$ cat config.mk
export PLATFORM = asap7
export DESIGN_NAME = fetch_buffered
export DESIGN_NICKNAME = d
export VERILOG_FILES = /design/src/rtl/fetch_buffered.sv
export SDC_FILE = /design/constraint.sdc
export NUM_CORES = 1
export LEC_CHECK = 0
export ABC_AREA = 1
export BUFFER_PORTS_ARGS = -buffer_cell BUFx2_ASAP7_75t_R
export CAP_MARGIN = 20
export CORE_MARGIN = 0.5
export CORE_UTILIZATION = 50
export CORNER = TC
export DETAILED_ROUTE_END_ITERATION = 10
export PLACE_DENSITY = 0.75
export SETUP_SLACK_MARGIN = 20.0
export SLEW_MARGIN = 20
export SYNTH_ARGS = -nofsm -noshare
export SYNTH_HDL_FRONTEND = slang
export SYNTH_SLANG_ARGS = --single-unit
$ cat constraint.sdc
# times in ps, capacitances in fF
create_clock -name clk -period 272 [get_ports clk]
set_clock_uncertainty 5 [all_clocks]
set_input_delay 13.6 -clock clk [delete_from_list [all_inputs] [get_ports clk]]
set_output_delay 13.6 -clock clk [all_outputs]
set_load 5 [all_outputs]
$ cat src/rtl/fetch_buffered.sv
// fetch_buffered: instruction-fetch stage for the pipelined LEGv8 core.
// Owns the PC and keeps at most one request outstanding to a
// variable-latency instruction memory. Returned instructions are queued
// together with their PCs and handed to decode over valid/ready.
// A taken branch redirects the PC, flushes the queue and marks any
// in-flight response as stale.
module fetch_buffered #(
    parameter int            N        = 64,
    parameter int            ILEN     = 32,
    parameter int            DEPTH    = 4,
    parameter logic [N-1:0]  RESET_PC = '0
) (
    input  logic            clk,
    input  logic            reset,
    input  logic            PCSrc_F,
    input  logic [N-1:0]    PCBranch_F,
    output logic            imem_req_F,
    output logic [N-1:0]    imem_addr_F,
    input  logic            imem_ack_F,
    input  logic [ILEN-1:0] imem_rdata_F,
    output logic            instr_valid_D,
    output logic [ILEN-1:0] instr_D,
    output logic [N-1:0]    pc_D,
    input  logic            instr_ready_D
);

    localparam int PW = $clog2(DEPTH);
    localparam int CW = PW + 1;

    typedef enum logic [1:0] {
        IDLE    = 2'd0,
        BUSY    = 2'd1,
        DISCARD = 2'd2
    } state_t;

    state_t         state_q, state_d;
    logic [N-1:0]   pc_q, pc_d;
    logic [N-1:0]   pc_req_q, pc_req_d;
    logic [PW-1:0]  wr_ptr_q, wr_ptr_d;
    logic [PW-1:0]  rd_ptr_q, rd_ptr_d;
    logic [CW-1:0]  count_q, count_d;

    logic [N-1:0]    queue_pc_q    [DEPTH];
    logic [ILEN-1:0] queue_instr_q [DEPTH];

    logic push;
    logic pop;

    // A request is only issued when the queue has room for its response,
    // so a push can never overflow; a redirect cycle suppresses the
    // request because the PC is about to change.
    assign imem_req_F    = (state_q == IDLE) && (count_q < CW'(DEPTH)) && !PCSrc_F && reset;
    assign imem_addr_F   = pc_q;
    assign instr_valid_D = (count_q != '0);
    assign instr_D       = queue_instr_q[rd_ptr_q];
    assign pc_D          = queue_pc_q[rd_ptr_q];
    assign pop           = instr_valid_D && instr_ready_D;

    // Next-state: request FSM, PC update, queue pointers; a redirect overrides all queue activity.
    always_comb begin
        state_d  = state_q;
        pc_d     = pc_q;
        pc_req_d = pc_req_q;
        wr_ptr_d = wr_ptr_q;
        rd_ptr_d = rd_ptr_q;
        count_d  = count_q;
        push     = 1'b0;

        case (state_q)
            IDLE: begin
                if (imem_req_F) begin
                    pc_req_d = pc_q;
                    state_d  = BUSY;
                end
            end
            BUSY: begin
                if (imem_ack_F && !PCSrc_F) begin
                    push    = 1'b1;
                    pc_d    = pc_req_q + N'(4);
                    state_d = IDLE;
                end else if (PCSrc_F) begin
                    state_d = imem_ack_F ? IDLE : DISCARD;
                end
            end
            DISCARD: begin
                if (imem_ack_F) begin
                    state_d = IDLE;
                end
            end
            default: state_d = IDLE;
        endcase

        if (PCSrc_F) begin
            pc_d     = PCBranch_F;
            wr_ptr_d = '0;
            rd_ptr_d = '0;
            count_d  = '0;
        end else begin
            if (push) begin
                wr_ptr_d = wr_ptr_q + PW'(1);
            end
            if (pop) begin
                rd_ptr_d = rd_ptr_q + PW'(1);
            end
            if (push && !pop) begin
                count_d = count_q + CW'(1);
            end else if (!push && pop) begin
                count_d = count_q - CW'(1);
            end
        end
    end

    // Control state registers with asynchronous active-low clear.
    always_ff @(posedge clk or negedge reset) begin
        if (!reset) begin
            state_q  <= IDLE;
            pc_q     <= RESET_PC;
            pc_req_q <= RESET_PC;
            wr_ptr_q <= '0;
            rd_ptr_q <= '0;
            count_q  <= '0;
        end else begin
            state_q  <= state_d;
            pc_q     <= pc_d;
            pc_req_q <= pc_req_d;
            wr_ptr_q <= wr_ptr_d;
            rd_ptr_q <= rd_ptr_d;
            count_q  <= count_d;
        end
    end

    // Queue storage; contents are qualified by count, so no reset is needed.
    always_ff @(posedge clk) begin
        if (push) begin
            queue_pc_q[wr_ptr_q]    <= pc_req_q;
            queue_instr_q[wr_ptr_q] <= imem_rdata_F;
        end
    end

endmodule

==> results of run 1 <==
-- per-stage QoR --
stage / setup WS, ps / TNS, ps / util / power [mW]
2_1_floorplan: -28.1 / -5054 / - / 7.67
3_3_place_gp: -35.8 / -8575 / 0.596 / 8.72
3_5_place_dp: -40.2 / -9963 / 0.596 / 8.79
4_1_cts: -91.2 / -18546 / 0.672 / 10.9
5_1_grt: -111 / -35791 / 0.708 / 11.4
6_report: -102 / -30315 / 0.708 / 11.1
-- repair_timing --
item | CTS | global route
hold buffers | 463 | 0
gates cloned | 7 | 53
hold endpoints to repair | 227 | 0
pin swaps | 14 | 47
setup endpoints to repair | 551 | 614
setup buffers | 11 | 54
resized for setup | 146 | 200
-- state kept, by name (all words and copies together) (netlist names) --
signal and count:
queue_instr_q 128, pc_req_q 64, state_q 2, rd_ptr_q 2, queue_pc_q 256, imem_addr_F 64, wr_ptr_q 2, count_q 3
-- report_power, final --
group	switching [mW]	internal (mW)	leakage, nW
logic	2.75	2.62	386
clock network	0.839	1.02	21.2
registers	0.640	3.24	107
total	4.23	6.87	514
-- worst paths after layout --
kind,from,slack (ps),endpoint
setup / recovery,rd_ptr_q[0]$_DFFE_PN0P_,-102,pc_D[46]
hold / removal,PCBranch_F[49],7,imem_addr_F[49]$_DFFE_PN0P_
setup reg to reg,state_q[1]$_DFFE_PN0P_,-65,queue_instr_q[3][29]$_DFFE_PP_
hold reg to reg,imem_addr_F[31]$_DFFE_PN0P_,61,pc_req_q[31]$_DFFE_PN0P_
max in group asynchronous,reset,128,pc_req_q[1]$_DFFE_PN0P_
min in group asynchronous,reset,8,imem_addr_F[48]$_DFFE_PN0P_
-- synthesized netlist by cell type (all sizes together) --
master,n,area [sq um]
AND4,4,0.408
OA21,9,0.919
OAI21,50,5.83
OR2,4,0.350
DFFHQN,384,112
XOR2,24,3.88
INV,157,6.90
AND2,26,2.27
AO22,29,3.81
TIEHI,1,0.0437
AO21,873,77.7
NAND3,11,2.16
OR3,6,0.525
NAND2,181,16.2
AND5,1,0.117
NOR3,13,2.08
AOI21,9,1.05
AO221,10,1.46
AOI22,25,3.65
AND3,9,0.787
NOR2,559,49.4
DFFASRHQN,137,51.9
BUF,186,15.9
-- cell type report --
| cell class | instances | area [sq um] | area share |
|---|---|---|---|
| Timing Repair Buffer | 1093 | 111 | 0.219 |
| Sequential cell | 521 | 164 | 0.324 |
| Tap cell | 248 | 7.23 | 0.0143 |
| Clock buffer | 44 | 12.7 | 0.0251 |
| Tie cell | 137 | 5.99 | 0.0118 |
| Inverter | 157 | 7.06 | 0.0140 |
| Multi-Input combinational cell | 1849 | 197 | 0.389 |
| Clock inverter | 8 | 1.34 | 0.00265 |
-- cells by family after synthesis --
logic type / Yosys count
xor gates and xnor gates: 24
buffers and inverters: 343
DFF: 521
other: 1
AOI/OAI and AO/OA: 1005
and+or+nand+nor: 814
-- worst max-delay path, delay by kind of cell (launching register included) --
kind	cells	cell delay [ps]
flip-flops	1	61
buffers and inverters	3	80
AND/OR/NAND/NOR	1	18
AO/OA/AOI/OAI	2	61
-- per-layer routing --
layer  vias up  wire length (microns)  GRT usage
M1       11000                      -          -
M2       16200                   3320      0.323
M3        2020                   5110      0.294
M4         217                   1120     0.0209
M5           0                    212     0.0183
M6           0                      0          0
M7           -                      0          0
==> impl_metrics.csv, run 1 <==
group,metric,value,unit
cts,numCtsBuffers,29,
layout,final_nets,3889,
timing,period_minus_slack,374,ps
critical_path,crit_type,"flop to output port",
layout,fillerInstances,3056,
synthesis,ys.warnings.count,1,
timing,relSlewSlack,0.356,
synthesis,synth.avg_cell_area,0.133,sq um
grt,grt_pass1_wl,13600,microns
detailed_routing,vias,29400,
critical_path,cp-start-kind,"flop",
grt,overflow,0,
critical_path,end_kind,"output port",
placement,numPortBuffers,262,
floorplan,ios,263,
pwr,ir_drop,12.7,mV
synthesis,syn-instance-count,2708,
timing,rsz0062_at_grt,"yes",
layout,fin_cells,4057,
synthesis,yosys.area_share.simple,0.207,
critical_path,cp_slowest_stage_delay,61,ps
pwr,p_leak,514,nW
floorplan,core-area,714,sq um
placement,dp_cells,3417,
floorplan,die_h,27.8,microns
timing,drv_slew,0,
timing,finalCritPeriodShare,1.38,
grt,grt_max_degree,113,
detailed_routing,post_drt_wl_per_cell,2.41,microns
detailed_routing,ant_nets,0,
critical_path,arrival,356,ps
detailed_routing,wl,9770,microns
layout,final_layout_size_suffix_gt1_frac,0.451,
cts,htree_levels,1,
layout,antennaDiodeCount,0,
timing,whs,7.19,ps
critical_path,crit_fanout,68,
placement,globalplace.congestion,0.593,
placement,dp_hpwl,6050,microns
floorplan,rows,99,
grt,grt_pass1_vias,26200,
critical_path,path_cells,"BUFx6f > BUFx12f > AO21x1 > AO21x1 > NAND2x1 > BUFx3",
floorplan,start_util,0.503,
layout,fin_area,506,sq um
cts,clkLatencyLatePin,104,ps
placement,placed_area,426,sq um
synthesis,yosys.area_share.xor_xnor,0.0108,
timing,setup_ws,-102,ps
cts,clockBufferDepth,3,
min_path,hold_class,"primary input to flop",
critical_path,r2r_cells,12,
status,outcome,"finished, violations left",
timing,finalHoldViolations,0,
detailed_routing,via_per_inst,7.25,
cts,tritoncts,"done",
synthesis,yosysSeqAreaShare,0.456,
synthesis,synth_compound_area_frac,0.263,
flow_run,maxCapViolCount,0,
synthesis,synth_fa_ha_area_frac,0,
grt,track_usage,0.135,
layout,final_common_cell,"AO21x1",
critical_path,cp_slowest_cell,"DFFASRHQNx1",
detailed_routing,drt_first_pass_iters,4,
timing,tightest_slew,206,ps
status,failed_checks,"negative setup slack",
timing,fmax,2.67,GHz
synthesis,synth_cell_types,32,
cts,cts.sinks,521,
synthesis,netlist_area,359,sq um
floorplan,dieArea,773,sq um
timing,setup_viol,556,
detailed_routing,drtIter0Drc,652,
floorplan,dieWidth,27.8,microns
pwr,powerDensity,21900,nW/um^2
synthesis,synth_comb_area_leader,"compound AO/OA/AOI/OAI gates",
layout,most-common-layout-cells,"AO21x1, BUFx2, NOR2x2",
detailed_routing,post-route-drc-count,0,
min_path,hold_path_depth,8,
cts,cts-root-buf,"BUFx8",
cts,clk_pin_slew,22,ps
layout,area_growth_syn_to_layout,40.8,%
synthesis,ys_ff_latch,521,
critical_path,path_common_cell,"AO21x1",
critical_path,cp_data_required_time,253,ps
(Power assumes the default switching activity.)
==> run 2, diff against run 1 <==
--- a/config.mk
+++ b/config.mk
@@ -6,14 +6,16 @@
 export NUM_CORES = 1
 export LEC_CHECK = 0
 export ABC_AREA = 1
-export BUFFER_PORTS_ARGS = -buffer_cell BUFx2_ASAP7_75t_R
 export CAP_MARGIN = 20
 export CORE_MARGIN = 0.5
 export CORE_UTILIZATION = 50
 export CORNER = TC
+export CTS_BUF_LIST = BUFx8_ASAP7_75t_R
 export DETAILED_ROUTE_END_ITERATION = 10
-export PLACE_DENSITY = 0.75
+export DONT_BUFFER_PORTS = 1
+export PLACE_DENSITY = 0.72
 export SETUP_SLACK_MARGIN = 20.0
+export SKIP_LAST_GASP = 1
 export SLEW_MARGIN = 20
 export SYNTH_ARGS = -nofsm -noshare
 export SYNTH_HDL_FRONTEND = slang
==> run 2 against run 1 <==
Effect of this change:
- register-to-register slack better by 8 ps
- the run still ends with negative setup slack unresolved
- sequential share of layout area rose by 1.9 points
- largest cell class unchanged
- die area stayed put
- sequential power hardly changed
- worst hold slack got worse by 2.0 ps
- power shrank 3.8%
- global-route usage up 0.77 points
- clock power fell by 9%
- critical path depth down 1
==> impl_metrics.csv, run 2 (synthesis gave the netlist of run 1 again) <==
group,metric,value,unit
detailed_routing,post_drt_wl_per_cell,2.42,microns
floorplan,core-area,714,sq um
critical_path,crit_fanout,29,
detailed_routing,drt_first_pass_iters,4,
pwr,power,10.7,mW
timing,rsz0062_at_grt,"yes",
status,failed_checks,"negative setup slack",
pwr,internal_power,6.46,mW
grt,grt_max_degree,138,
timing,period_minus_slack,344,ps
pwr,ir_drop,10.5,mV
timing,fin_setup_tns,-25091,ps
layout,final_layout_size_suffix_gt1_frac,0.431,
pwr,p_seq_frac,0.362,
cts,tritoncts,"done",
min_path,hold_class,"primary input to flop",
floorplan,dieArea,773,sq um
placement,globalplace.congestion,0.583,
grt,grt_pass1_vias,26200,
layout,largest_register_ffs,256,
critical_path,path_buf_inv,2,
timing,tightest_slew,134,ps
critical_path,cp_data_required_time,253,ps
critical_path,arrival,326,ps
timing,finalHoldViolations,0,
timing,setup_ws,-72.5,ps
timing,relSlewSlack,0.582,
grt,track_usage,0.143,
floorplan,dieWidth,27.8,microns
critical_path,crit_type,"flop to output port",
critical_path,cp_slowest_stage_delay,73,ps
floorplan,ios,263,
cts,cts.sinks,521,
detailed_routing,wl,9350,microns
timing,whs,5.23,ps
cts,htree_levels,2,
placement,placed_area,411,sq um
timing,drv_slew,0,
detailed_routing,via_per_inst,7.25,
grt,overflow,0,
layout,top_register,"queue_pc_q",
cts,clkLatencyLatePin,93,ps
pwr,swShare,0.395,
layout,area_growth_syn_to_layout,32.8,%
cts,clockBufferDepth,3,
pwr,clockPowerShare,0.158,
cts,cts-root-buf,"BUFx8",
timing,finalCritPeriodShare,1.27,
timing,setup_viol,596,
pwr,p_switching,4.22,mW
pwr,p_leak,447,nW
layout,reg.largest.list,"queue_pc_q (256), queue_instr_q (128)",
pwr,powerDensity,22400,nW/um^2
layout,fin_area,477,sq um
detailed_routing,vias,28000,
critical_path,cp-start-kind,"flop",
cts,clk_pin_slew,17,ps
floorplan,start_util,0.503,
cts,numCtsBuffers,60,
critical_path,path_common_cell,"AO21x1",
layout,final_common_cell,"AO21x1",
detailed_routing,post-route-drc-count,0,
floorplan,rows,99,
layout,most-common-layout-cells,"AO21x1, BUFx2, DFFHQNx1",
layout,final_nets,3666,
critical_path,path_cells,"BUFx6f > BUFx10 > AO21x1 > AO21x1 > NAND2x2",
status,outcome,"finished, violations left",
critical_path,cp_slowest_cell,"DFFASRHQNx1",
placement,numPortBuffers,0,
timing,fmax,2.90,GHz
placement,dp_hpwl,5910,microns
flow_run,maxCapViolCount,0,
placement,detailedPlace.worstSlack,-33.6,ps
detailed_routing,ant_nets,0,
critical_path,cp_top_family,"flip-flops",
pwr,pwr-share-comb,0.480,
grt,grt_pass1_wl,14100,microns
layout,antennaDiodeCount,0,
detailed_routing,drtIter0Drc,543,
floorplan,die_h,27.8,microns
critical_path,end_kind,"output port",
-- run 2: cell types whose count changed in the layout (fill, tap and decap cells not counted), moves of 40 or more --
cell,before,now
BUFx8,4,71
BUFx12f,77,28
NAND2x1,165,82
BUFx2,628,501
NAND2x2,16,99
BUFx16f,41,1
BUFx3,277,197
-- run 2: layer usage --
metal	vias up	global-route usage	wire [microns]
M3	1875	0.308	4740
M6	0	0	0
M4	294	0.0378	1120
M1	10500	-	-
M2	15300	0.328	3250
M7	-	0	0
M5	4	0.0225	227
-- run 2: power groups by stage --
stage	registers, mW	clock network, mW	logic [mW]
final	3.87	1.69	5.12
after global placement	3.91	0	4.50
after CTS	3.86	1.70	5.03
after floorplan	3.95	0	3.71
after global routing	3.90	1.77	5.31
after detailed placement	3.93	0	4.54
-- run 2: what timing repair did --
item,in CTS,in global routing
hold endpoints to repair,340,0
pin swaps,30,44
cloned,24,7
setup endpoints to repair,610,610
hold buffers,503,0
setup buffers,17,2
-- run 2: worst paths after layout --
| path | from | endpoint | slack (ps) | depth (start not counted) |
|---|---|---|---|---|
| setup / recovery | rd_ptr_q[0]$_DFFE_PN0P_ | instr_D[4] | -72 | 5 |
| hold / removal | PCSrc_F | imem_addr_F[59]$_DFFE_PN0P_ | 5 | 5 |
| setup reg to reg | state_q[1]$_DFFE_PN0P_ | queue_pc_q[1][24]$_DFFE_PP_ | -58 | 11 |
| hold reg to reg | queue_instr_q[3][28]$_DFFE_PP_ | queue_instr_q[3][28]$_DFFE_PP_ | 66 | 2 |
| max in group asynchronous | reset | pc_req_q[2]$_DFFE_PN0P_ | 124 | 6 |
| min in group asynchronous | reset | pc_req_q[48]$_DFFE_PN0P_ | 6 | 5 |
-- run 2: per-stage QoR --
stage          cells  utilization
2_1_floorplan   2844            -
3_3_place_gp    3198        0.575
3_5_place_dp    3198        0.575
4_1_cts         3848        0.665
5_1_grt         3857        0.668
6_report        3857        0.668
-- run 2: tightest hold or removal path: stages --
cell	delay, ps
BUFx2	15
BUFx2	19
BUFx8	34
AOI22x1	23
OAI21x1	9
-- run 2: layout make-up --
class                   count  area, sq um
clock buffers              68         11.9
clock inverters            38         2.00
fillers                  3283          237
inverters                 157         7.16
multi-input cells        1843          199
flip-flops and latches    521          164
well taps                 248         7.23
tie cells                 137         5.99
repair buffers            843         79.6
repair inverters            2        0.175
==> run 3, diff against run 2 <==
--- a/config.mk
+++ b/config.mk
@@ -13,7 +13,7 @@
 export CTS_BUF_LIST = BUFx8_ASAP7_75t_R
 export DETAILED_ROUTE_END_ITERATION = 10
 export DONT_BUFFER_PORTS = 1
-export PLACE_DENSITY = 0.72
+export PLACE_DENSITY = 0.79
 export SETUP_SLACK_MARGIN = 20.0
 export SKIP_LAST_GASP = 1
 export SLEW_MARGIN = 20
==> run 3 against run 2 <==
Effect of this change:
- routed wire length rose by 8.0%
- the run still ends with negative setup slack unresolved
- sequential cell count did not move
- die area did not move
- worst hold slack lost 1.5 ps
==> impl_metrics.csv, run 3 (synthesis gave the netlist of run 1 again) <==
group,metric,value,unit
pwr,ir_drop,9.49,mV
cts,clkLatencyLatePin,93,ps
detailed_routing,post-route-drc-count,0,
pwr,swShare,0.396,
status,failed_checks,"negative setup slack",
pwr,powerDensity,22300,nW/um^2
detailed_routing,m4_length,1420,microns
grt,grt_pass1_wl,14700,microns
grt,grt_pass1_vias,26700,
status,outcome,"finished, violations left",
timing,relSlewSlack,0.510,
detailed_routing,dr_wl_m3,5210,microns
detailed_routing,drtIter0Drc,672,
layout,most-common-layout-cells,"AO21x1, BUFx2, DFFHQNx1",
flow_run,maxCapViolCount,0,
grt,overflow,0,
cts,tritoncts,"done",
detailed_routing,drt_first_pass_iters,6,
placement,dp_hpwl,5880,microns
detailed_routing,drt-m2-wl,3210,microns
floorplan,core-area,714,sq um
pwr,p_seq_frac,0.355,
cts,htree_levels,2,
critical_path,arrival,326,ps
critical_path,cp_top_family,"flip-flops",
cts,cts-root-buf,"BUFx8",
timing,tightest_slew,157,ps
layout,final_layout_size_suffix_gt1_frac,0.443,
floorplan,ios,263,
pwr,p_switching,4.34,mW
critical_path,cp-startpoint,"rd_ptr_q[1]$_DFFE_PN0P_",
layout,post-route-util,0.687,
grt,grt_max_degree,138,
pwr,p_leak,484,nW
cts,clockBufferDepth,3,
cts,cts.sinks,521,
critical_path,path_common_cell,"AO21x1",
layout,final_nets,3693,
detailed_routing,ant_nets,0,
cts,numCtsBuffers,61,
critical_path,end_kind,"output port",
timing,finalCritPeriodShare,1.27,
placement,dp_cells,3158,
layout,top_register,"queue_pc_q",
detailed_routing,via_per_inst,7.49,
pwr,clockPowerShare,0.167,
detailed_routing,vias,29100,
detailed_routing,wl,10100,microns
layout,fin_cells,3891,
timing,fmax,2.90,GHz
timing,finalHoldViolations,0,
detailed_routing,post_drt_wl_per_cell,2.60,microns
critical_path,path_buf_inv,2,
critical_path,r2r-start,"state_q[0]$_DFFE_PN0P_",
critical_path,cp_slowest_cell,"DFFASRHQNx1",
floorplan,die_h,27.8,microns
critical_path,cp_slowest_stage_delay,66,ps
floorplan,start_util,0.503,
floorplan,dieArea,773,sq um
layout,reg.largest.list,"queue_pc_q (256), queue_instr_q (128)",
critical_path,crit_type,"flop to output port",
critical_path,crit_fanout,31,
timing,drv_slew,0,
layout,area_growth_syn_to_layout,36.6,%
cts,clk_pin_slew,17,ps
timing,setup_viol,580,
critical_path,r2r_cells,11,
layout,largest_register_ffs,256,
layout,antennaDiodeCount,0,
floorplan,rows,99,
min_path,hold_class,"primary input to async pin",
timing,whs,3.69,ps
critical_path,cp-start-kind,"flop",
timing,setup_ws,-73.1,ps
grt,track_usage,0.149,
placement,numPortBuffers,0,
pwr,power,11.0,mW
layout,final_common_cell,"AO21x1",
critical_path,r2r-end,"queue_instr_q[3][5]$_DFFE_PP_",
floorplan,dieWidth,27.8,microns
critical_path,r2r_setup_slack,-49,ps
pwr,internal_power,6.62,mW
critical_path,cp_data_required_time,253,ps
critical_path,path_cells,"BUFx3 > BUFx16f > AO21x1 > AO21x1 > NAND2x2",
timing,rsz0062_at_grt,"yes",
timing,period_minus_slack,345,ps
pwr,pwr-share-comb,0.479,
placement,globalplace.congestion,0.607,
## run 3: changes by cell type in the layout (fill, tap and decap cells not counted), moves of 7 or more
cell | before | now
BUFx8 | 71 | 82
NOR2x2 | 366 | 381
BUFx12f | 28 | 75
BUFx16f | 1 | 8
NOR2x1 | 193 | 178
BUFx6f | 88 | 55
BUFx3 | 197 | 190
## run 3: worst max-delay path by stage
stage | endpoint | cells after the start
floorplan | imem_addr_F[41]$_DFFE_PN0P_ | 7
global placement | queue_instr_q[1][31]$_DFFE_PP_ | 11
detailed placement | queue_instr_q[1][4]$_DFFE_PP_ | 10
CTS | pc_D[0] | 7
global route | pc_D[0] | 7
finish | instr_D[2] | 5
## run 3: timing repair
action	CTS	global route
hold buffers	502	0
cloned	40	18
pin swaps	79	25
setup buffers	44	14
hold endpoints to repair	347	0
endpoints found under the setup margin	558	601
## run 3: power groups by stage
stage          registers [mW]  clock network, mW  logic [mW]
4_1_cts                  3.87               1.82        5.12
2_1_floorplan            3.95                  0        3.71
5_1_grt                  3.92               1.90        5.41
3_5_place_dp             3.94                  0        4.51
3_3_place_gp             3.92                  0        4.46
6_report                 3.89               1.83        5.25
## run 3: through the flow
step	instance area (sq um)	worst slack (ps)	setup TNS, ps
2_1_floorplan	394	-28.1	-5054
3_3_place_gp	406	-37.7	-7887
3_5_place_dp	406	-37.4	-9233
4_1_cts	482	-69.9	-20724
5_1_grt	491	-84.9	-28155
6_report	491	-73.1	-22554
## run 3: worst reg2reg max path: cells and delay by family, from the launching register on
kind,cells,stage delay [ps]
flops,1,63
compound gates,1,24
buf+inv,5,111
simple gates,5,111
## run 3: area by class of cell
type	instances	area, sq um
Clock inverter	37	2.20
Fill cell	2747	224
Clock buffer	77	13.5
Tie cell	137	5.99
Inverter	157	7.07
Sequential cell	521	164
Timing Repair inverter	1	0.0729
Multi-Input combinational cell	1843	201
Timing Repair Buffer	870	90.3
Tap cell	248	7.23
## run 3: routing by layer
metal  global-route usage  up-vias  part of all wire
M5                 0.0247        4             0.026
M7                      0        -                 0
M3                  0.321     2409              0.52
M6                      0        0                 0
M4                 0.0432      278              0.14
M2                  0.337    15900              0.32
M1                      -    10600                 -
